This run uses the IHP SG13G2 PDK with a modified .lib file. The gates' delay, capacitance and power values were changed, so the results differ from those of the original IHP SG13G2. The other PDK files (.lef, .gds, wire RC) are unchanged.

**config.mk**
```make
export PLATFORM = ihp-sg13g2
export DESIGN_NAME = ms_timestamp_gen_flat
export DESIGN_NICKNAME = d
export VERILOG_FILES = /design/src/rtl/ms_timestamp_gen_if.sv /design/src/rtl/ms_timestamp_gen.sv /design/src/flat_wrapper.sv
export SDC_FILE = /design/constraint.sdc
export NUM_CORES = 1
export LEC_CHECK = 0
export ABC_CLOCK_PERIOD_IN_PS = 900
export BUFFER_PORTS_ARGS = -buffer_cell sg13g2_buf_2
export CAP_MARGIN = 20
export CORE_MARGIN = 22
export CORE_UTILIZATION = 50
export CTS_CLUSTER_SIZE = 4
export DETAILED_ROUTE_END_ITERATION = 10
export LIB_FILES = /design/modified/sg13g2_stdcell_typ_1p20V_25C.lib
export MAX_ROUTING_LAYER = Metal4
export PLACE_DENSITY = 0.72
export RECOVER_POWER = 100
export SETUP_SLACK_MARGIN = 0.2
export SYNTH_ARGS = -nofsm -noshare
export SYNTH_HDL_FRONTEND = slang
export SYNTH_SLANG_ARGS = --single-unit
```
**constraint.sdc**
```tcl
create_clock -name CLK_1MHZ_IN -period 0.9 [get_ports CLK_1MHZ_IN]
set_input_delay 0.18 -clock CLK_1MHZ_IN [delete_from_list [all_inputs] [get_ports CLK_1MHZ_IN]]
set_output_delay 0.18 -clock CLK_1MHZ_IN [all_outputs]
set_load 0.05 [all_outputs]
```
**src/rtl/ms_timestamp_gen_if.sv**
```systemverilog
// Snapshot handshake between the timestamp generator (slave) and its consumer (master).
interface ms_timestamp_gen_if;
  logic        SNAP_REQ;
  logic        SNAP_ACK;
  logic        SNAP_VALID;
  logic [31:0] SNAP_TIME;
  logic        SNAP_OVR;

  modport master (
    output SNAP_REQ, SNAP_ACK,
    input  SNAP_VALID, SNAP_TIME, SNAP_OVR
  );

  modport slave (
    input  SNAP_REQ, SNAP_ACK,
    output SNAP_VALID, SNAP_TIME, SNAP_OVR
  );
endinterface

```
**src/rtl/ms_timestamp_gen.sv**
```systemverilog
// Millisecond timebase with 1 kHz tick and a held-snapshot handshake.
// Optional TIMESTAMP_PRESET_EN adds LOAD_STB/LOAD_VAL to preset the ms counter.
module ms_timestamp_gen #(
  parameter int unsigned CYCLES_PER_MS = 1000
) (
  input  logic              CLK_1MHZ_IN,
  input  logic              RESET,
`ifdef TIMESTAMP_PRESET_EN
  input  logic              LOAD_STB,
  input  logic [31:0]       LOAD_VAL,
`endif
  output logic              TICK_1KHZ_OUT,
  output logic [31:0]       TIME_MS_OUT,
  ms_timestamp_gen_if.slave snap
);

  localparam logic [16:0] PRESC_MAX = 17'(CYCLES_PER_MS - 1);

  typedef enum logic {IDLE, HOLD} snap_state_t;

  logic [16:0]  presc;
  logic [31:0]  time_ms;
  logic         tick;
  snap_state_t  state;
  logic         snap_vld;
  logic [31:0]  snap_ts;
  logic         snap_ovr;
  logic         drop;

  always_ff @(posedge CLK_1MHZ_IN) begin
    if (!RESET) begin
      presc   <= '0;
      time_ms <= '0;
      tick    <= 1'b0;
    end else begin
      tick <= 1'b0;
      if (presc == PRESC_MAX) begin
        presc   <= '0;
        time_ms <= time_ms + 32'd1;
        tick    <= 1'b1;
      end else begin
        presc <= presc + 17'd1;
      end
`ifdef TIMESTAMP_PRESET_EN
      // Preset wins over a coincident rollover and swallows its tick.
      if (LOAD_STB) begin
        presc   <= '0;
        time_ms <= LOAD_VAL;
        tick    <= 1'b0;
      end
`endif
    end
  end

  // Capture reads the pre-edge time, so a request on a rollover/load edge sees the old value.
  always_ff @(posedge CLK_1MHZ_IN) begin
    if (!RESET) begin
      state    <= IDLE;
      snap_vld <= 1'b0;
      snap_ts  <= '0;
      snap_ovr <= 1'b0;
      drop     <= 1'b0;
    end else begin
      case (state)
        IDLE: begin
          if (snap.SNAP_REQ) begin
            snap_ts  <= time_ms;
            snap_ovr <= drop;
            drop     <= 1'b0;
            snap_vld <= 1'b1;
            state    <= HOLD;
          end
        end
        HOLD: begin
          if (snap.SNAP_REQ) drop <= 1'b1;
          if (snap.SNAP_ACK) begin
            snap_vld <= 1'b0;
            state    <= IDLE;
          end
        end
        default: state <= IDLE;
      endcase
    end
  end

  assign TICK_1KHZ_OUT   = tick;
  assign TIME_MS_OUT     = time_ms;
  assign snap.SNAP_VALID = snap_vld;
  assign snap.SNAP_TIME  = snap_ts;
  assign snap.SNAP_OVR   = snap_ovr;

endmodule

```
**src/flat_wrapper.sv**
```systemverilog
// flat-port wrapper written by rule: the top's interface ports become plain ports
module ms_timestamp_gen_flat 
#(
  parameter int unsigned CYCLES_PER_MS = 1000
)
  (CLK_1MHZ_IN, RESET, TICK_1KHZ_OUT, TIME_MS_OUT, snap_SNAP_REQ, snap_SNAP_ACK, snap_SNAP_VALID, snap_SNAP_TIME, snap_SNAP_OVR);
  ms_timestamp_gen_if snap_i ();
  input  logic CLK_1MHZ_IN;
  input  logic RESET;
  output logic TICK_1KHZ_OUT;
  output logic [31:0] TIME_MS_OUT;
  input wire logic [$bits(snap_i.SNAP_REQ)-1:0] snap_SNAP_REQ;
  input wire logic [$bits(snap_i.SNAP_ACK)-1:0] snap_SNAP_ACK;
  output wire logic [$bits(snap_i.SNAP_VALID)-1:0] snap_SNAP_VALID;
  output wire logic [$bits(snap_i.SNAP_TIME)-1:0] snap_SNAP_TIME;
  output wire logic [$bits(snap_i.SNAP_OVR)-1:0] snap_SNAP_OVR;
  assign snap_i.SNAP_REQ = snap_SNAP_REQ;
  assign snap_i.SNAP_ACK = snap_SNAP_ACK;
  assign snap_SNAP_VALID = snap_i.SNAP_VALID;
  assign snap_SNAP_TIME = snap_i.SNAP_TIME;
  assign snap_SNAP_OVR = snap_i.SNAP_OVR;
  ms_timestamp_gen #(.CYCLES_PER_MS(CYCLES_PER_MS)) u_core (.CLK_1MHZ_IN(CLK_1MHZ_IN), .RESET(RESET), .TICK_1KHZ_OUT(TICK_1KHZ_OUT), .TIME_MS_OUT(TIME_MS_OUT), .snap(snap_i));
endmodule
```
**ihp-sg13g2_excerpts/config.mk**
```make
# Some lines of ihp-sg13g2/config.mk
# A value set with ?= is a default, which the design's own settings replace.
export DONT_USE_CELLS += \
sg13g2_lgcp_1 \
sg13g2_sighold \
sg13g2_slgcp_1 \
sg13g2_dfrbp_2
export MIN_ROUTING_LAYER    ?= Metal2
export MAX_ROUTING_LAYER    ?= Metal5
```
**ihp-sg13g2_excerpts/tech.lef**
```lef
# Some lines of ihp-sg13g2/lef/sg13g2_tech.lef
LAYER Metal1
  TYPE ROUTING ;
  DIRECTION HORIZONTAL ;
  PITCH 0.42 ;
  WIDTH 0.16 ;
END Metal1
LAYER Metal2
  TYPE ROUTING ;
  DIRECTION VERTICAL ;
  PITCH 0.48 ;
  WIDTH 0.20 ;
END Metal2
LAYER Metal3
  TYPE ROUTING ;
  DIRECTION HORIZONTAL ;
  PITCH 0.42 ;
  WIDTH 0.20 ;
END Metal3
LAYER Metal4
  TYPE ROUTING ;
  DIRECTION VERTICAL ;
  PITCH 0.48 ;
  WIDTH 0.20 ;
END Metal4
LAYER Metal5
  TYPE ROUTING ;
  DIRECTION HORIZONTAL ;
  PITCH 0.42 ;
  WIDTH 0.20 ;
END Metal5
# Some lines of ihp-sg13g2/lef/sg13g2_stdcell.lef
SITE CoreSite
  CLASS CORE ;
  SIZE 0.48 BY 3.78 ;
END CoreSite
```
**ihp-sg13g2_excerpts/setRC.tcl**
```tcl
# Some lines of ihp-sg13g2/setRC.tcl
# kohm/um and pF/um, for estimates until the routed wires are extracted.
set_layer_rc -layer Metal2 -resistance 2.53519E-03 -capacitance 1.69121E-04
set_layer_rc -layer Metal3 -resistance 1.54329E-03 -capacitance 1.82832E-04
set_layer_rc -layer Metal4 -resistance 6.31424E-04 -capacitance 1.66454E-04
set_layer_rc -layer Metal5 -resistance 6.84051E-04 -capacitance 8.57431E-05
set_wire_rc -signal -resistance 2.07259E-03 -capacitance 1.73072E-04
set_wire_rc -clock -resistance 2.48603E-03 -capacitance 1.44812E-04
```
**ihp-sg13g2_excerpts/modified/cells.lib**
```liberty
/* Modified .lib (not the original IHP SG13G2 values) */
/* An excerpt, not the whole library; the values are the modified ones that the flow read. It holds,
   for a selection of cell families, the type with the most instances after synthesis of the first
   run. It also covers part of the worst setup path after layout of the first run. Some of that
   path's arcs have their delay table, with only the index points near the path's slews and loads.
   Where several tables fit an arc's edges, the slowest sets its delay; tables that set no delay on
   this path are left out. Further tables are examples, with their first few index points only.
   Other cells, attributes and tables are omitted. */
/* /design/modified/sg13g2_stdcell_typ_1p20V_25C.lib (modified) */
library (sg13g2_stdcell_typ_1p20V_25C) {
  delay_model : table_lookup;
  capacitive_load_unit (1,pf);
  leakage_power_unit : "1pW";
  time_unit : "1ns";
  voltage_unit : "1V";
  nom_voltage : 1.2;
  power_lut_template (POWER_7x7ds1) {
    variable_1 : input_transition_time;
    variable_2 : total_output_net_capacitance;
  }
  lu_table_template (TIMING_DELAY_7x7ds1) {
    variable_1 : input_net_transition;
    variable_2 : total_output_net_capacitance;
  }
  power_lut_template (passive_POWER_7x1ds1) {
    variable_1 : input_transition_time;
  }
  cell (sg13g2_a21oi_1) {
    area : 9.072;
    cell_leakage_power : 91.5816;
    pin (Y) {
      direction : "output";
      function : "!((A1*A2)+B1)";
      timing () {
        related_pin : "A1";
        timing_sense : negative_unate;
        timing_type : combinational;
        cell_rise (TIMING_DELAY_7x7ds1) {
          index_1 ("0.0186, 0.0966, 0.174");
          index_2 ("0.001, 0.0234, 0.039");
          values ( \
            "0.0464411, 0.176916, 0.266049", \
            "0.0719213, 0.20905, 0.298603", \
            "0.0858692, 0.236067, 0.326759" \
          );
        }
      }
    }
    pin (A1) {
      direction : "input";
      capacitance : 0.00283308;
    }
    pin (A2) {
      direction : "input";
      capacitance : 0.00286652;
    }
    pin (B1) {
      direction : "input";
      capacitance : 0.00270559;
    }
  }
  cell (sg13g2_and2_1) {
    area : 9.072;
    cell_leakage_power : 111.464;
    pin (X) {
      direction : "output";
      function : "(A*B)";
      timing () {
        related_pin : "A";
        timing_sense : positive_unate;
        timing_type : combinational;
        cell_rise (TIMING_DELAY_7x7ds1) {
          index_1 ("0.0186, 0.0966");
          index_2 ("0.001, 0.0234, 0.039");
          values ( \
            "0.0669605, 0.136433, 0.180573", \
            "0.0994721, 0.169927, 0.213991" \
          );
        }
      }
    }
    pin (A) {
      direction : "input";
      capacitance : 0.00213575;
    }
    pin (B) {
      direction : "input";
      capacitance : 0.00213034;
    }
  }
  cell (sg13g2_buf_1) {
    area : 7.2576;
    cell_leakage_power : 99.2853;
    pin (X) {
      direction : "output";
      function : "A";
    }
    pin (A) {
      direction : "input";
      capacitance : 0.00158437;
    }
  }
  cell (sg13g2_buf_2) {
    area : 9.072;
    pin (X) {
      direction : "output";
      function : "A";
      timing () {
        related_pin : "A";
        timing_sense : positive_unate;
        timing_type : combinational;
        cell_rise (TIMING_DELAY_7x7ds1) {
          index_1 ("0.0186, 0.0966");
          index_2 ("0.001, 0.0468");
          values ( \
            "0.033641, 0.0757212", \
            "0.056105, 0.0988338" \
          );
        }
        cell_fall (TIMING_DELAY_7x7ds1) {
          index_1 ("0.0186, 0.0966");
          index_2 ("0.001, 0.0468");
          values ( \
            "0.0366286, 0.0735408", \
            "0.0583972, 0.0960894" \
          );
        }
      }
    }
    pin (A) {
      direction : "input";
      capacitance : 0.00183348;
    }
  }
  cell (sg13g2_dfrbpq_1) {
    area : 48.9888;
    cell_leakage_power : 617.724;
    pin (Q) {
      direction : "output";
      function : "IQ";
      timing () {
        related_pin : "CLK";
        timing_sense : non_unate;
        timing_type : rising_edge;
        cell_fall (TIMING_DELAY_7x7ds1) {
          index_1 ("0.0186, 0.0966");
          index_2 ("0.001, 0.0234, 0.039");
          values ( \
            "0.0894853, 0.121288, 0.141364", \
            "0.111299, 0.143175, 0.16333" \
          );
        }
      }
    }
    pin (CLK) {
      direction : "input";
      capacitance : 0.00271429;
      internal_power () {
        rise_power (passive_POWER_7x1ds1) {
          index_1 ("0.0186, 0.0966, 0.174");
          values ( \
            "0.0101631, 0.00980766, 0.00983195" \
          );
        }
      }
    }
    pin (D) {
      direction : "input";
      capacitance : 0.00139123;
    }
    pin (RESET_B) {
      direction : "input";
      capacitance : 0.00498493;
    }
    ff (IQ,IQN) {
      clear : "RESET_B'";
      clocked_on : "CLK";
      next_state : "D";
    }
  }
  cell (sg13g2_inv_1) {
    area : 5.4432;
    cell_leakage_power : 49.1425;
    pin (Y) {
      direction : "output";
      function : "!(A)";
      timing () {
        related_pin : "A";
        timing_sense : negative_unate;
        timing_type : combinational;
        cell_rise (TIMING_DELAY_7x7ds1) {
          index_1 ("0.0186, 0.0966, 0.174");
          index_2 ("0.001, 0.0234");
          values ( \
            "0.0170687, 0.0704644", \
            "0.0330617, 0.105725", \
            "0.0410512, 0.133655" \
          );
        }
      }
    }
    pin (A) {
      direction : "input";
      capacitance : 0.00200722;
    }
  }
  cell (sg13g2_mux2_1) {
    area : 18.144;
    cell_leakage_power : 300.534;
    pin (X) {
      direction : "output";
      function : "(!S*A0)+(S*A1)";
      timing () {
        related_pin : "A0";
        timing_sense : positive_unate;
        timing_type : combinational;
        cell_rise (TIMING_DELAY_7x7ds1) {
          index_1 ("0.0186, 0.0966, 0.174");
          index_2 ("0.001, 0.0234");
          values ( \
            "0.0637652, 0.120764", \
            "0.0924288, 0.149696", \
            "0.111934, 0.169922" \
          );
        }
      }
      internal_power () {
        related_pin : "S";
        rise_power (POWER_7x7ds1) {
          index_1 ("0.0186, 0.0966");
          index_2 ("0.001, 0.0234");
          values ( \
            "0.00735218, 0.00766047", \
            "0.0072782, 0.00757085" \
          );
        }
      }
    }
    pin (A0) {
      direction : "input";
      capacitance : 0.00216883;
    }
    pin (A1) {
      direction : "input";
      capacitance : 0.00225;
    }
    pin (S) {
      direction : "input";
      capacitance : 0.00393924;
    }
  }
  cell (sg13g2_nand2_1) {
    area : 7.2576;
    cell_leakage_power : 106.432;
    pin (Y) {
      direction : "output";
      function : "!(A*B)";
    }
    pin (A) {
      direction : "input";
      capacitance : 0.00268391;
    }
    pin (B) {
      direction : "input";
      capacitance : 0.00276965;
    }
  }
  cell (sg13g2_nand4_1) {
    area : 10.8864;
    pin (Y) {
      direction : "output";
      function : "!(A*B*C*D)";
      timing () {
        related_pin : "A";
        timing_sense : negative_unate;
        timing_type : combinational;
        cell_fall (TIMING_DELAY_7x7ds1) {
          index_1 ("0.0186, 0.0966, 0.174");
          index_2 ("0.001, 0.0234");
          values ( \
            "0.0445709, 0.184244", \
            "0.0649614, 0.210211", \
            "0.0793283, 0.236141" \
          );
        }
      }
    }
    pin (A) {
      direction : "input";
      capacitance : 0.00267006;
    }
    pin (B) {
      direction : "input";
      capacitance : 0.00279962;
    }
    pin (C) {
      direction : "input";
      capacitance : 0.00281704;
    }
    pin (D) {
      direction : "input";
      capacitance : 0.00278939;
    }
  }
  cell (sg13g2_nor2_1) {
    area : 7.2576;
    cell_leakage_power : 71.3142;
    pin (Y) {
      direction : "output";
      function : "!(A+B)";
      timing () {
        related_pin : "B";
        timing_sense : negative_unate;
        timing_type : combinational;
        cell_fall (TIMING_DELAY_7x7ds1) {
          index_1 ("0.0966, 0.174");
          index_2 ("0.001, 0.0234");
          values ( \
            "0.0388768, 0.107803", \
            "0.0490892, 0.138741" \
          );
        }
      }
      internal_power () {
        related_pin : "B";
        rise_power (POWER_7x7ds1) {
          index_1 ("0.0186, 0.0966, 0.174");
          index_2 ("0.001, 0.0234");
          values ( \
            "0.00178203, 0.00211535", \
            "0.00171549, 0.00191327", \
            "0.00183842, 0.00189563" \
          );
        }
      }
    }
    pin (A) {
      direction : "input";
      capacitance : 0.00246295;
    }
    pin (B) {
      direction : "input";
      capacitance : 0.00236444;
    }
  }
  cell (sg13g2_nor4_2) {
    area : 21.7728;
    pin (Y) {
      direction : "output";
      function : "!(A+B+C+D)";
      timing () {
        related_pin : "B";
        timing_sense : negative_unate;
        timing_type : combinational;
        cell_rise (TIMING_DELAY_7x7ds1) {
          index_1 ("0.0186, 0.0966");
          index_2 ("0.001, 0.0468");
          values ( \
            "0.0957618, 0.343088", \
            "0.118595, 0.367117" \
          );
        }
      }
    }
    pin (A) {
      direction : "input";
      capacitance : 0.00466469;
    }
    pin (B) {
      direction : "input";
      capacitance : 0.0046309;
    }
    pin (C) {
      direction : "input";
      capacitance : 0.00459437;
    }
    pin (D) {
      direction : "input";
      capacitance : 0.00448252;
    }
  }
  cell (sg13g2_o21ai_1) {
    area : 9.072;
    cell_leakage_power : 92.4472;
    pin (Y) {
      direction : "output";
      function : "!((A1+A2)*B1)";
      timing () {
        related_pin : "A1";
        timing_sense : negative_unate;
        timing_type : combinational;
        cell_rise (TIMING_DELAY_7x7ds1) {
          index_1 ("0.0186, 0.0966, 0.174");
          index_2 ("0.001, 0.0234, 0.039");
          values ( \
            "0.0501311, 0.16772, 0.248238", \
            "0.0715112, 0.192024, 0.272754", \
            "0.085413, 0.212824, 0.293849" \
          );
        }
      }
    }
    pin (A1) {
      direction : "input";
      capacitance : 0.00256238;
    }
    pin (A2) {
      direction : "input";
      capacitance : 0.00253886;
    }
    pin (B1) {
      direction : "input";
      capacitance : 0.00243932;
    }
  }
  cell (sg13g2_or4_1) {
    area : 14.5152;
    cell_leakage_power : 79.4298;
    pin (X) {
      direction : "output";
      function : "(A+B+C+D)";
      timing () {
        related_pin : "A";
        timing_sense : positive_unate;
        timing_type : combinational;
        cell_rise (TIMING_DELAY_7x7ds1) {
          index_1 ("0.0186, 0.0966");
          index_2 ("0.001, 0.0234");
          values ( \
            "0.0506625, 0.102893", \
            "0.0829725, 0.135089" \
          );
        }
      }
    }
    pin (A) {
      direction : "input";
      capacitance : 0.00194089;
    }
    pin (B) {
      direction : "input";
      capacitance : 0.00187286;
    }
    pin (C) {
      direction : "input";
      capacitance : 0.00184829;
    }
    pin (D) {
      direction : "input";
      capacitance : 0.00178672;
    }
  }
  cell (sg13g2_tiehi) {
    area : 7.2576;
    cell_leakage_power : 38.9043;
    pin (L_HI) {
      direction : "output";
      function : "1";
    }
  }
  cell (sg13g2_xnor2_1) {
    area : 14.5152;
    cell_leakage_power : 126.599;
    pin (Y) {
      direction : "output";
      function : "!(A^B)";
      timing () {
        related_pin : "B";
        timing_sense : positive_unate;
        timing_type : combinational;
        when : "A";
        cell_rise (TIMING_DELAY_7x7ds1) {
          index_1 ("0.0186, 0.0966, 0.174");
          index_2 ("0.001, 0.0234, 0.039");
          values ( \
            "0.0707948, 0.140292, 0.184812", \
            "0.104344, 0.175408, 0.220343", \
            "0.126546, 0.19854, 0.24369" \
          );
        }
      }
    }
    pin (A) {
      direction : "input";
      capacitance : 0.004385;
    }
    pin (B) {
      direction : "input";
      capacitance : 0.00396888;
    }
  }
}
```
# results with the modified .lib
# The excerpt's cells in the synthesized netlist of the first run

Cells by type:

| library cell                  | count | area (um^2) |
|---|---|---|
| dfrbpq_1                      | 86    | 4,213.0 |
| nor2_1                        | 60    | 435.5 |
| and2_1                        | 38    | 344.7 |
| mux2_1                        | 30    | 544.3 |
| nand2_1                       | 25    | 181.4 |
| a21oi_1                       | 21    | 190.5 |
| xnor2_1                       | 20    | 290.3 |
| buf_1                         | 17    | 123.4 |
| nand4_1                       | 15    | 163.3 |
| o21ai_1                       | 13    | 117.9 |
| inv_1                         | 12    | 65.3 |
| nor4_2                        | 3     | 65.3 |
| or4_1                         | 1     | 14.5 |
| buf_2                         | 1     | 9.1 |
| tiehi                         | 1     | 7.3 |
| types not in the excerpt (17) | 68    | 789.3 |
| total                         | 411   | 7,555.2 |

# Cell delays on the worst setup path of the routed design of the first run

With extracted wires. A load is pins plus wire; the timer also models wire resistance, so a delay can differ from the table's value at that load.

Path kind: register to register
Clock arrival at the launching flip-flop: 0.1612 ns

Arc by arc:

| library cell | timing arc | edges        | input wire delay (ns) | input transition (ns) | load (pF) | cell delay (ns) |
|---|---|---|---|---|---|---|
| dfrbpq_1     | CLK to Q   | rise to fall | 0.0000                | 0.0185                | 0.0126    | 0.1059 |
| nor4_2       | B to Y     | fall to rise | 0.0002                | 0.0273                | 0.0048    | 0.1186 |
| buf_2        | A to X     | rise to rise | 0.0000                | 0.0923                | 0.0117    | 0.0648 |
| buf_2        | A to X     | rise to rise | 0.0002                | 0.0223                | 0.0099    | 0.0429 |
| nand4_1      | A to Y     | rise to fall | 0.0001                | 0.0188                | 0.0082    | 0.0892 |
| buf_2        | A to X     | fall to fall | 0.0001                | 0.0960                | 0.0206    | 0.0743 |
| buf_8        | A to X     | fall to fall | 0.0001                | 0.0270                | 0.0277    | 0.0458 |
| nor4_2       | B to Y     | fall to rise | 0.0002                | 0.0154                | 0.0075    | 0.1301 |
| xnor2_1      | B to Y     | rise to rise | 0.0001                | 0.1120                | 0.0067    | 0.1270 |
| nor2_1       | B to Y     | rise to fall | 0.0001                | 0.0991                | 0.0045    | 0.0500 |

Data arrival time: 1.0108 ns
Data required time: 0.9929 ns
Setup slack: -0.0179 ns

# results with the modified .lib
==> impl_metrics.yaml, run 1 <==
timing:
  relSlewSlack: 0.9357
  post-route-period-util: 1.020
  setup_slack_ns: -0.01790
  drv_fanout: 1
  post-route-min-period_ns: 0.9179
  drv_slew: 0
  rsz0062_at_grt: "yes"
  hold_violations: 0
  finClkSkew_ns: 0.003762
  max_freq_mhz: 1089
  tns_ns: -0.08020
  tightestPinTransition_ns: 0.1613
  setup_viol: 11
clocking:
  tritoncts: "done"
  clkSlewWorstSetupHoldPaths_ns: 0.02
  cts_max_level: 4
  cts_root_buf: "buf_4"
  cts_buffers: 17
  cts_sinks: 86
  insertion_delay_ns: 0.16
  cts_hold_buf: 0
  clockBufferDepth: 2
worst_setup_path:
  critPathLaunch: "u_core.presc[10]"
  regToRegSetupSlack_ns: -0.02
  crit_arrival_ns: 1.01
  regToRegEndpoint: "u_core.TIME_MS_OUT[7]"
  worstSetupEndpointType: "register"
  worstPathMaxFanout: 5
  crit_slowest_cell: "nor4_2"
  crit_type: "register to register"
  r2r_cells: 9
  critical_path_required_ns: 0.99
  start_kind: "register"
  crit_top_cell: "buf_2"
  cpPeakStageDelay_ns: 0.13
  timing.rr.start: "u_core.presc[10]"
  crit_chain: "nor4_2 -> buf_2 -> buf_2 -> nand4_1 -> buf_2 -> buf_8 -> nor4_2 -> xnor2_1 -> nor2_1"
  critPathCapture: "u_core.TIME_MS_OUT[7]"
routing:
  vias: 3718
  avgViaCountPerCell: 5.350
  wl_per_cell_um: 22.59
  wl_um: 15700
  dr.pass1.iters: 4
  route.detailed.drc: 0
  ant_nets: 0
  drtIter0Drc: 226
cells_and_area:
  area_growth_pct: 39.82
  antenna_cells: 0
  nets: 686
  drive_above_1_share: 0.1986
  final_cell_area_um2: 10560
global_routing:
  grt_overflow: 0
  grt_max_degree: 17
  grt_pass1_wl_um: 23520
  antenna_found_initial: 0
  grt_pass1_vias: 3603
  grt_util_all_layers: 0.1023
run_status:
  violations: "max-fanout violations, negative setup slack"
  status: "finished, violations left"
yosys:
  synth_cell_types: 32
  synth_compound_area_frac: 0.04251
  yosysWarnings: 1
  ys_seq_area_frac: 0.5576
  synthCells: 411
  synthSimpleGateAreaFrac: 0.2363
  syn_area_per_cell_um2: 18.38
  syn_area_um2: 7555
  synth-seq-cells: 86
  synth_xor_xnor_area_share: 0.05572
  synth_comb_area_leader: "simple AND/OR/NAND/NOR gates"
  muxShareOfSynthArea: 0.07205
place:
  numPortBuffers: 70
  pre_cts_slack_ns: -0.04265
  place_area_um2: 9130
  dpl.hpwl_um: 11010
  gp_congestion: 0.6482
floorplan:
  die_area_um2: 27860
  rows: 32
  taps: 0
  die_y_um: 166.9
  io_pins: 71
  coreArea_um2: 14810
  start_util: 0.5103
  fp.dieW_um: 166.9
run:
  maxCapViolations: 0
pwr:
  p_per_area_nw_per_um2: 696.2
  ir_drop_mv: 17.37
  leakagePower_nw: 264.6
worst_hold_path:
  hp-class: "input port to register"
## state kept, by name (all words and copies together) (netlist names)
| signal | count |
|---|---|
| u_core.snap.SNAP_TIME | 32 |
| u_core.TIME_MS_OUT | 32 |
| u_core.state | 1 |
| u_core.TICK_1KHZ_OUT | 1 |
| u_core.drop | 1 |
| u_core.snap.SNAP_VALID | 1 |
| u_core.presc | 17 |
| u_core.snap.SNAP_OVR | 1 |
## worst min path at each step
stage / start / end / slack [ns] / depth (start not counted)
after floorplan: u_core.presc[0] / u_core.presc[0] / 0.16 / 1
final: snap_SNAP_REQ / u_core.drop / 0.16 / 3
after global placement: u_core.TIME_MS_OUT[9] / u_core.TIME_MS_OUT[9] / 0.18 / 2
after CTS: snap_SNAP_REQ / u_core.drop / 0.15 / 3
after global routing: snap_SNAP_REQ / u_core.drop / 0.16 / 3
after detailed placement: u_core.TIME_MS_OUT[18] / u_core.TIME_MS_OUT[18] / 0.18 / 2
## placed cells by master (no fill, tap or decap), types with 2 or more instances in the layout
master    count
nor4_2       16
buf_1       159
nor2_2       18
and4_1        2
xor2_1        9
nor2_1       42
nor3_2        6
a21oi_1      18
nand2b_1      3
nand4_1      15
nand3_1      13
nand3b_1      6
mux2_1       30
and2_1       37
tiehi        86
nand2_1      23
inv_1        13
buf_8        23
a21oi_2       3
buf_4        13
and4_2        2
buf_16        4
o21ai_1      13
buf_2        22
and3_1        4
nand2_2       2
dfrbpq_2     27
dfrbpq_1     59
xnor2_1      20
## Yosys cell counts (all sizes together)
cell type	count	area, µm²
buf	22	190.5
mux2	30	544.3
tiehi	1	7.258
and4	4	61.69
nand2	25	181.4
or4	1	14.52
xnor2	20	290.3
nor2	60	435.5
nor2b	1	9.072
a21oi	21	190.5
o21ai	13	117.9
nand3b	6	76.20
nand2b	3	27.22
nand3	13	117.9
and3	5	63.50
and2	38	344.7
or3	1	12.70
xor2	9	130.6
nor4	16	206.8
nor3	6	61.69
dfrbpq	86	4213
or2	1	9.072
nand4	15	163.3
inv	13	72.58
a21o	1	12.70
## stage by stage
stage	power (mW)	hold slack, ns	std cells	utilization
detailed placement	5.015	0.1839	603	0.6167
CTS	7.379	0.1472	670	0.6966
finish	7.354	0.1630	695	0.7135
global placement	5.010	0.1782	603	0.6167
global route	7.588	0.1593	695	0.7135
floorplan	4.966	0.1593	496	-
## power breakdown
part           total [mW]  switching [mW]  internal (mW)
sequential           4.81         0.00764           4.80
combinational       0.216           0.144         0.0718
clock                2.33           0.927           1.40
total                7.35            1.08           6.28
## critical path: cells and delay by family (launching register included)
kind                   cells  cell delay [ns]
AND/OR/NAND/NOR            4             0.39
XOR/XNOR                   1             0.13
flip-flops                 1             0.11
buffers and inverters      4             0.22
## cell type report
| cell class | instances | area, µm² |
|---|---|---|
| clock buffer | 32 | 573.4 |
| fill | 674 | 4242 |
| inverter | 13 | 70.76 |
| multi-input combinational | 289 | 3340 |
| sequential | 86 | 4262 |
| tie | 86 | 624.2 |
| timing repair buffer | 189 | 1693 |
## logic make-up after synthesis
family / Yosys count
flip-flops: 86
buffers and inverters: 35
XOR/XNOR: 29
other: 1
AND/OR/NAND/NOR: 195
AO/OA/AOI/OAI: 35
multiplexers: 30
## layer usage
| layer | GRT usage | share of wire | vias up | wire length (µm) |
|---|---|---|---|---|
| Metal1 | - | - | 1937 | - |
| Metal5 | - | 0 | - | 0 |
| Metal4 | 0.0006467 | 0.045 | 0 | 710 |
| Metal2 | 0.1914 | 0.53 | 1665 | 8374 |
| Metal3 | 0.1118 | 0.42 | 116 | 6613 |
## repair_timing
item	4_1_cts	5_1_grt
setup endpoints to repair	50	62
gates resized for setup	60	29
pin swaps	61	34
setup buffers	35	25
Note: power is estimated with default switching activity, not from simulation.
==> run 2, diff against run 1 <==
SETUP_SLACK_MARGIN = not set   (was 0.2)
# results with the modified .lib
==> run 2 against run 1 <==
Net effect: the flow finishes with violations (max-fanout violations); clock skew is 0.00060 ns lower; via count down 6.4%; final cell count is 3.7% lower; critical path depth shrank 3; die area did not move; worst hold slack got worse by 0.0090 ns; first-iteration DRC count down 27%; worst setup slack improved by 0.020 ns; clock power about the same; core utilization fell by 4.4 points; sequential share of layout area increased by 2.5 points.
==> impl_metrics.yaml, run 2 (synthesis results as in run 1) <==
run_status:
  status: "finished, violations left"
  violations: "max-fanout violations"
worst_setup_path:
  start_kind: "register"
  worstPathMaxFanout: 7
  critical_path_required_ns: 1.00
  crit_arrival_ns: 1.00
  worstSetupEndpointType: "register"
  crit_type: "register to register"
timing:
  post-route-min-period_ns: 0.8979
  setup_slack_ns: 0.002086
  finClkSkew_ns: 0.003167
  setup_viol: 0
  tns_ns: 0
  relSlewSlack: 0.9285
  hold_violations: 0
  whs_ns: 0.1541
  post-route-period-util: 0.9977
  max_freq_mhz: 1114
  drv_slew: 0
  tightestPinTransition_ns: 0.1792
  drv_fanout: 1
  rsz0062_at_grt: "yes"
pwr:
  ir_drop_mv: 9.354
  leakagePower_nw: 275.6
  finalPower_mw: 7.320
  p_per_area_nw_per_um2: 738.1
cells_and_area:
  mostFrequentLayoutCells: "buf_1, tiehi, dfrbpq_1"
  stdcell_count: 669
  regArea_um2: 4253
  nets: 660
  mostFrequentLayoutCell: "buf_1"
  multi_input_area_um2: 3179
  nFillCells: 749
  drive_above_1_share: 0.1196
  area_growth_pct: 31.27
  final_cell_area_um2: 9918
  post-route-util: 0.6699
  antenna_cells: 0
global_routing:
  grt_overflow: 0
  grt_pass1_wl_um: 22100
  grt_max_degree: 17
  grt_pass1_vias: 3444
  grt_util_all_layers: 0.09657
  antenna_found_initial: 0
floorplan:
  taps: 0
  io_pins: 71
  coreArea_um2: 14810
  die_area_um2: 27860
  die_y_um: 166.9
  start_util: 0.5103
  fp.dieW_um: 166.9
  rows: 32
routing:
  drtIter0Drc: 164
  route.layer.metal2.wl_um: 7723
  route.detailed.drc: 0
  vias: 3479
  wl_um: 14390
  metal3_wirelength_um: 6281
  top_layer: "Metal4"
  route.metal4.wl_um: 385
  avgViaCountPerCell: 5.200
  dr.pass1.iters: 4
  ant_nets: 0
  wl_per_cell_um: 21.51
clocking:
  clockBufferDepth: 2
  cts_root_buf: "buf_4"
  insertion_delay_ns: 0.17
  cts_sinks: 86
  cts_buffers: 17
  cts_max_level: 4
  tritoncts: "done"
  clkSlewWorstSetupHoldPaths_ns: 0.02
worst_hold_path:
  hp-class: "input port to register"
place:
  gp_congestion: 0.6623
  dpl.hpwl_um: 10770
  placed_cells: 596
  numPortBuffers: 70
  pre_cts_slack_ns: -0.007999
  place_area_um2: 9045
run:
  maxCapViolations: 0
==> run 2: cell count changes in the layout (fill, tap and decap cells not counted), moves of 3 or more <==
cell	delta
buf_1	-4
buf_16	-4
buf_2	-11
buf_8	-7
dfrbpq_1	+5
dfrbpq_2	-5
nor2_1	+18
nor2_2	-18
nor3_1	+3
nor3_2	-3
nor4_1	+5
nor4_2	-5
==> run 2: worst paths after layout <==
kind | slack, ns | startpoint | endpoint | cells after the start
max reg2reg | 0.002 | u_core.TIME_MS_OUT[18] | u_core.TIME_MS_OUT[31] | 6
min | 0.15 | snap_SNAP_REQ | u_core.drop | 3
max | 0.002 | u_core.TIME_MS_OUT[18] | u_core.TIME_MS_OUT[31] | 6
min reg2reg | 0.20 | u_core.TIME_MS_OUT[17] | u_core.TIME_MS_OUT[17] | 2
==> run 2: worst max-delay path, cell delays in order, from the launching register on <==
cell,delay [ns]
dfrbpq_2,0.11
and4_2,0.19
nand4_1,0.11
nor4_2,0.14
buf_4,0.08
nand4_1,0.08
mux2_1,0.12
==> run 2: cell type report <==
cell class	instances	area share
Clock buffer	32	0.05781
Multi-Input combinational cell	289	0.3205
Inverter	13	0.007135
Sequential cell	86	0.4288
Tie cell	86	0.06293
Timing Repair Buffer	163	0.1228
==> run 2: where the power goes <==
group / switching [mW] / internal, mW
sequential: 0.00880 / 4.80
combinational: 0.130 / 0.0528
clock: 0.929 / 1.40
total: 1.07 / 6.25
==> run 2: metal layers <==
layer   global-route usage  vias up
Metal1                   -     1889
Metal3              0.1117       71
Metal4                   0        0
Metal5                   -        -
Metal2              0.1733     1519
==> run 2: timing repair <==
item	4_1_cts	5_1_grt
hold endpoints to repair	0	0
setup buffers	2	39
hold buffers	0	0
pin swaps	2	24
endpoints found under the setup margin	2	32
resized for setup	1	18
==> run 3, diff against run 2 <==
CORE_ASPECT_RATIO = 1.25   (was not set)
GPL_ROUTABILITY_DRIVEN = 0   (was not set)
# results with the modified .lib
==> run 3 against run 2 <==
Net effect: the run ends with max-fanout violations, negative setup slack unresolved; largest power group unchanged; clock skew up 0.0016 ns; final cell count down 1.0%; count of clock-buffer cells in the layout unchanged; die area up 0.24%; sequential share of layout area up 0.22 points; register-to-register slack worse by 0.02 ns; worst setup slack worse by 0.022 ns; non-clock buffer count down 7; flip-flop and latch count unchanged; highest routed layer unchanged.
==> impl_metrics.yaml, run 3 (synthesis results as in run 1) <==
run_status:
  status: "finished, violations left"
  violations: "max-fanout violations, negative setup slack"
pwr:
  p_per_area_nw_per_um2: 741.7
  ir_drop_mv: 10.41
  leakagePower_nw: 280.3
clocking:
  tritoncts: "done"
  insertion_delay_ns: 0.17
  clockBufferDepth: 2
  cts_max_level: 4
  clkSlewWorstSetupHoldPaths_ns: 0.02
  cts_hold_buf: 0
  cts_root_buf: "buf_4"
  cts_buffers: 17
  cts_sinks: 86
worst_setup_path:
  crit_top_cell: "buf_1"
  crit_chain: "nand4_1 -> buf_1 -> or4_1 -> buf_4 -> nor3_2 -> buf_2 -> buf_1 -> nand3b_1 -> a21oi_2"
  timing.rr.start: "u_core.TIME_MS_OUT[0]"
  regToRegEndpoint: "u_core.TIME_MS_OUT[19]"
  regToRegSetupSlack_ns: -0.02
  cpPeakStageDelay_ns: 0.17
  critical_path_required_ns: 1.00
  crit_type: "register to register"
  start_kind: "register"
  crit_slowest_cell: "or4_1"
  r2r_cells: 9
  worstSetupEndpointType: "register"
  crit_arrival_ns: 1.02
  worstPathMaxFanout: 6
floorplan:
  start_util: 0.5073
  fp.dieW_um: 153.9
  die_y_um: 181.4
  coreArea_um2: 14890
  io_pins: 71
  rows: 36
  taps: 0
  die_area_um2: 27930
global_routing:
  grt_util_all_layers: 0.09771
  antenna_found_initial: 0
  grt_max_degree: 17
  grt_overflow: 0
  grt_pass1_wl_um: 21760
  grt_pass1_vias: 3344
timing:
  setup_slack_ns: -0.01999
  rsz0062_at_grt: "yes"
  post-route-min-period_ns: 0.9200
  hold_violations: 0
  finClkSkew_ns: 0.004780
  drv_fanout: 1
  post-route-period-util: 1.022
  relSlewSlack: 0.9398
  drv_slew: 0
  setup_viol: 5
  max_freq_mhz: 1087
  tightestPinTransition_ns: 0.1509
routing:
  vias: 3406
  ant_nets: 0
  avgViaCountPerCell: 5.145
  wl_um: 14360
  drtIter0Drc: 167
  wl_per_cell_um: 21.69
  dr.pass1.iters: 4
  route.detailed.drc: 0
cells_and_area:
  area_growth_pct: 30.81
  drive_above_1_share: 0.1360
  final_cell_area_um2: 9883
  antenna_cells: 0
  mostFrequentLayoutCell: "buf_1"
  post-route-util: 0.6636
  nFillCells: 769
  nets: 653
  mostFrequentLayoutCells: "buf_1, tiehi, nor2_1, dfrbpq_1, and2_1"
worst_hold_path:
  hold_end: "u_core.drop"
  hp-class: "input port to register"
  holdCritStartpoint: "snap_SNAP_REQ"
  hold_path_depth: 3
place:
  numPortBuffers: 70
  place_area_um2: 9114
  dpl.hpwl_um: 10990
run:
  maxCapViolations: 0
-- run 3: cell types whose count changed in the layout (fill, tap and decap cells not counted), sizes merged --
cell / before / now
buf: 195 / 188
-- run 3: through the flow --
stage | worst slack, ns | total power, mW | std cells | hold WS [ns] | TNS (ns)
after CTS | -0.002404 | 7.381 | 643 | 0.1240 | -0.002404
after global placement | -0.03958 | 5.012 | 606 | 0.1800 | -0.4208
final | -0.01999 | 7.330 | 662 | 0.1482 | -0.04765
after floorplan | -0.07005 | 4.966 | 496 | 0.1599 | -0.2949
after global routing | -0.08458 | 7.557 | 662 | 0.1280 | -1.279
after detailed placement | -0.06408 | 5.015 | 606 | 0.1888 | -0.6326
-- run 3: how the worst max path moves through the flow --
stage                                     start                endpoint  slack, ns  cells past startpoint
after detailed placement       u_core.presc[10]  u_core.TIME_MS_OUT[20]      -0.06                      8
after floorplan           u_core.TIME_MS_OUT[3]  u_core.TIME_MS_OUT[31]      -0.07                      7
after global routing           u_core.presc[12]  u_core.TIME_MS_OUT[12]      -0.08                      9
after CTS                       u_core.presc[2]  u_core.TIME_MS_OUT[22]     -0.002                      8
final                     u_core.TIME_MS_OUT[0]  u_core.TIME_MS_OUT[19]      -0.02                      9
after global placement         u_core.presc[10]  u_core.TIME_MS_OUT[31]      -0.04                      6
-- run 3: power by group --
group | switching [mW] | internal (mW)
sequential | 0.00590 | 4.80
combinational | 0.131 | 0.0544
clock | 0.939 | 1.40
total | 1.08 | 6.25
-- run 3: timing repair --
| action | in CTS | in global routing |
|---|---|---|
| pin swaps | 6 | 21 |
| setup buffers | 5 | 19 |
| resized for setup | 5 | 25 |
| endpoints found under the setup margin | 20 | 30 |
-- run 3: routing by layer --
metal	routed length, µm	track usage	vias up
Metal3	5512	0.09517	60
Metal2	8429	0.1978	1472
Metal5	0	-	-
Metal4	414	0.0009815	0
Metal1	-	-	1874
-- run 3: layout make-up --
class                           instances  area [µm²]  share of cell area
Multi-Input combinational cell        289        3175              0.3213
Inverter                               13       70.76            0.007160
Sequential cell                        86        4260              0.4311
Tie cell                               86       624.2             0.06315
Timing Repair Buffer                  156        1179              0.1193
Clock buffer                           32       573.4             0.05801
-- run 3: worst max-delay path, delay by kind of cell (launching register included) --
kind                   cells  cell delay (ns)
AOI/OAI and AO/OA          1             0.06
buffers and inverters      4             0.24
DFF                        1             0.10
and+or+nand+nor            4             0.43
